$ cat config.mk
export PLATFORM = ihp-sg13g2
export DESIGN_NAME = shift_seq8
export DESIGN_NICKNAME = d
export VERILOG_FILES = /design/src/rtl/shift_pkg.sv /design/src/rtl/shift_seq8_lsl8.sv /design/src/rtl/shift_seq8.sv
export SDC_FILE = /design/constraint.sdc
export NUM_CORES = 1
export LEC_CHECK = 0
export ABC_CLOCK_PERIOD_IN_PS = 1750
export BUFFER_PORTS_ARGS = -buffer_cell sg13g2_buf_2
export CAP_MARGIN = 20
export CELL_PAD_IN_SITES_DETAIL_PLACEMENT = 1
export CELL_PAD_IN_SITES_GLOBAL_PLACEMENT = 1
export CORE_UTILIZATION = 30
export DETAILED_ROUTE_END_ITERATION = 6
export PLACE_DENSITY_LB_ADDON = 0.2
export SETUP_SLACK_MARGIN = 0.15
export SLEW_MARGIN = 20
export SYNTH_ARGS = -nofsm -noshare
export SYNTH_HDL_FRONTEND = slang
export SYNTH_SLANG_ARGS = --single-unit
$ cat constraint.sdc
create_clock -name clk -period 1.75 [get_ports clk]
set_input_delay 0.0875 -clock clk [delete_from_list [all_inputs] [get_ports clk]]
set_output_delay 0.0875 -clock clk [all_outputs]
set_load 0.02 [all_outputs]
$ cat src/rtl/shift_pkg.sv
// Shared encodings and step helper for the 8-bit sequential left shifter.
package shift_pkg;

    typedef enum logic [1:0] {
        IDLE  = 2'b00,
        SHIFT = 2'b01,
        DONE  = 2'b10
    } state_t;

    localparam int MAX_STEP = 3;

    // Largest step the 2-bit shifter can take without overshooting rem.
    function automatic logic [1:0] step_of(input logic [2:0] rem);
        if (rem > 3'(MAX_STEP))
            return 2'(MAX_STEP);
        return rem[1:0];
    endfunction

endpackage

$ cat src/rtl/shift_seq8_lsl8.sv
// LSL8: 8-bit logical shift left by 0..3, zero-filled.
module lsl8 (
    input  logic [7:0] d_in,
    input  logic [1:0] shamt,
    output logic [7:0] d_out
);

    assign d_out = d_in << shamt;

endmodule

$ cat src/rtl/shift_seq8.sv
// Multi-cycle 8-bit left shifter: up to three bit positions per cycle.
module shift_seq8
    import shift_pkg::*;
(
    input  logic       clk,
    input  logic       reset,
    input  logic       start,
    input  logic [7:0] d_in,
    input  logic [2:0] amt,
    output logic [7:0] d_out,
    output logic       busy,
    output logic       done
);

    state_t     r_state;
    state_t     w_next_state;
    logic [2:0] r_rem;
    logic [2:0] w_next_rem;
    logic [7:0] r_dout;
    logic [7:0] w_next_dout;
    logic [7:0] w_shifted;
    logic [1:0] w_step;
    logic       r_done;

    assign w_step = step_of(r_rem);

    lsl8 u_lsl8 (
        .d_in  (r_dout),
        .shamt (w_step),
        .d_out (w_shifted)
    );

    always_comb begin
        w_next_state = r_state;
        w_next_rem   = r_rem;
        w_next_dout  = r_dout;
        case (r_state)
            IDLE: begin
                if (start) begin
                    w_next_dout  = d_in;
                    w_next_rem   = amt;
                    w_next_state = (amt != 3'd0) ? SHIFT : DONE;
                end
            end
            SHIFT: begin
                w_next_dout  = w_shifted;
                w_next_rem   = r_rem - {1'b0, w_step};
                w_next_state = (w_next_rem == 3'd0) ? DONE : SHIFT;
            end
            DONE:    w_next_state = IDLE;
            default: w_next_state = IDLE;
        endcase
    end

    // done is registered so it rises on the same edge the FSM enters DONE.
    always_ff @(posedge clk or posedge reset) begin
        if (reset) begin
            r_state <= IDLE;
            r_rem   <= 3'd0;
            r_dout  <= 8'h00;
            r_done  <= 1'b0;
        end else begin
            r_state <= w_next_state;
            r_rem   <= w_next_rem;
            r_dout  <= w_next_dout;
            r_done  <= (w_next_state == DONE);
        end
    end

    assign d_out = r_dout;
    assign done  = r_done;
    assign busy  = (r_state != IDLE);

endmodule

==> flow_summary_export.csv <==
group,metric,value,unit
cts,cts_inserted_buffers,3,
cts,clkTransAtPathRegs,80,ps
cts,cts_tree,"built",
logic_synthesis,ys_seq_area_frac,0.449,
floorplanning,core,0.00438,mm2
global_route,grt_pass1_vias,793,
hold_path,min_to,"r_rem[2]",
worst_setup_path,worst-r2r-cell-count,5,
power_and_ir_drop,power.leakage,165,nW
layout,drive_above_1_share,0.259,
layout,area_growth,16.4,%
floorplanning,die_area,0.0108,mm2
worst_setup_path,reg2reg_slack,540,ps
cts,h-tree-depth,1,
floorplanning,start_util,0.324,
flow_run,drv_cap,0,
worst_setup_path,criticalPathCategory,"reg2reg",
floorplanning,taps,0,
logic_synthesis,ys_warn_count,1,
layout,fin_util,0.377,
routing,metal3_length,1.63,mm
global_route,antenna_found_initial,0,
global_route,grt_max_degree,9,
routing,drt_iter0_drc,45,
hold_path,hold_path_class,"in2reg",
sta,hold_viol,0,
cts,clk_path_buf_depth,2,
worst_setup_path,worst-path-buf-inv,1,
logic_synthesis,synth_cells,88,
cts,cts_resized,0,
global_route,grt_first_pass_wirelength,5.16,mm
worst_setup_path,critPathSlowestCell,"nor3_2",
sta,fin_setup_tns,0,ps
sta,fin_crit_sh,0.691,
cts,clk-insertion-delay-late,180,ps
cts,numClockSinks,13,
sta,final_max_slew_viol_count,0,
power_and_ir_drop,vdd.ir_drop.worst,0.00427,V
routing,wl_per_cell,28.6,um
placement,gp_congestion,0.479,
logic_synthesis,synth_top_cell_area_share,0.449,
cts,postCtsHoldBufs,0,
cts,cts_setup_buffers,0,
logic_synthesis,synthTopCellsByCount,"13 x dfrbpq_1, 10 x inv_1, 9 x nand2_1",
worst_setup_path,critPathLaunchType,"flop",
routing,vias,749,
logic_synthesis,yosysMostFrequentCell,"dfrbpq_1",
worst_setup_path,cp-end-kind,"flop",
logic_synthesis,syn_area,0.00142,mm2
layout,nNetsFinal,131,
logic_synthesis,syn-num-nets,102,
logic_synthesis,synth_area_leaders,"dfrbpq_1 45%, mux2_1 9.0%, a221oi_1 5.1%",
worst_setup_path,arrival,1260,ps
routing,dr_wl_metal4,47,um
routing,drc_errors,0,
worst_setup_path,r2r-end,"d_out[3]",
placement,dp_hpwl,2.55,mm
routing,route.antenna.remaining_nets,0,
hold_path,min_from,"amt[2]",
logic_synthesis,ys_types,23,
routing,wl_metal2,1.64,mm
status,outcome,"complete, no violations",
sta,fmax,826,MHz
sta,fin_crit,1210,ps
sta,rsz0062_at_grt,"false",
worst_setup_path,crit_family,"simple AND/OR/NAND/NOR gates",
floorplanning,die_h,104,um
worst_setup_path,crit_chain,"buf_1 -> nand2b_2 -> nor3_2 -> a221oi_1 -> a22oi_1",
hold_path,min_path_cells,3,
sta,clock_skew,5.71,ps
routing,via_per_inst,6.46,
global_route,grt_overflow,0,
floorplanning,io-pin-count,24,
logic_synthesis,ys.flop_type,"dfrbpq_1",
global_route,grt_use_total,0.0443,
worst_setup_path,timing.rr.start,"done",
worst_setup_path,crit_required,1800,ps
routing,drt-total-wl,3.32,mm
layout,diodes,0,
cts,cts_root_buffer,"buf_2",
worst_setup_path,cp_max_fo,7,
sta,tightest_slew,365,ps
logic_synthesis,ys_ff_latch,13,
sta,slew_headroom,0.855,
worst_setup_path,crit_path_max_incr_delay,260,ps
logic_synthesis,syn_avg_cell_area,16.1,um2
floorplanning,die_x,104,um
floorplanning,row_count,17,
logic_synthesis,yosysTopAreaCell,"dfrbpq_1",
power_and_ir_drop,power.density,889,mW/mm2
placement,io_buffers,23,
sta,setup_viol,0,
sta,drv_fanout,0,
routing,drt_pass1_iterations,4,
## through the flow
stage / area [um2] / setup slack, ps / hold slack [ps] / total power, mW / instances
2_1_floorplan: 1420 / 767 / 193 / 1.18 / 88
3_3_place_gp: 1620 / 618 / 274 / 1.38 / 112
4_1_cts: 1650 / 542 / 70.7 / 1.48 / 116
6_report: 1650 / 540 / 80.7 / 1.47 / 116
5_1_grt: 1650 / 426 / 75.5 / 1.57 / 116
3_5_place_dp: 1620 / 592 / 269 / 1.38 / 112
## worst max-delay path by stage
stage,start,to,slack [ps],cells past startpoint
2_1_floorplan,done,d_out[6],770,5
3_3_place_gp,done,d_out[6],620,5
3_5_place_dp,done,d_out[3],590,5
4_1_cts,done,d_out[3],540,5
5_1_grt,done,d_out[3],430,5
6_report,done,d_out[3],540,5
## worst register-to-register path, stage delays in order (launching register included)
cell and delay, ps:
dfrbpq_1 230, buf_1 130, nand2b_2 190, nor3_2 260, a221oi_1 160, a22oi_1 110
## cell families (layout without fill, tap and decap cells)
kind of cell           after synthesis  in the layout  share of synthesized area
multiplexers                         7              7                     0.0895
AND/OR/NAND/NOR                     32             32                      0.215
AO/OA/AOI/OAI                       24             24                      0.187
buffers and inverters               12             40                     0.0601
flip-flops                          13             13                      0.449
## cell type report
type,instances,area (um2)
fill,330,2730
multi-input combinational,63,697
sequential,13,637
timing repair buffer,26,230
inverter,10,54.4
clock buffer,3,27.2
clock inverter,1,5.44
## flip-flops by register name (all words and copies together), names as in the netlist
register / count
d_out: 8
done: 1
r_rem: 3
r_state: 1
## power by group
part	switching (mW)	internal [mW]
clock	0.0663	0.0364
sequential	0.104	0.607
combinational	0.364	0.290
total	0.534	0.934
## metal layers
metal	vias up	GRT usage	share of wire
Metal5	-	0	0
Metal4	0	0	0.014
Metal3	6	0.0801	0.49
Metal2	363	0.0993	0.49
Metal1	380	-	-
## cell usage in the layout (no fill, tap or decap), drive strengths merged
cell,synthesis,final
o21ai,7,7
buf,2,29
mux2,7,7
nand2b,7,7
nor2,4,4
inv,10,11
and3,1,1
a21oi,5,5
dfrbpq,13,13
nand2,9,9
or2,1,1
a221oi,5,5
a22oi,6,6
and4,3,3
nor4,1,1
nor3,4,4
a21o,1,1
nor2b,2,2
No activity file was read; power rests on OpenSTA's default activity.
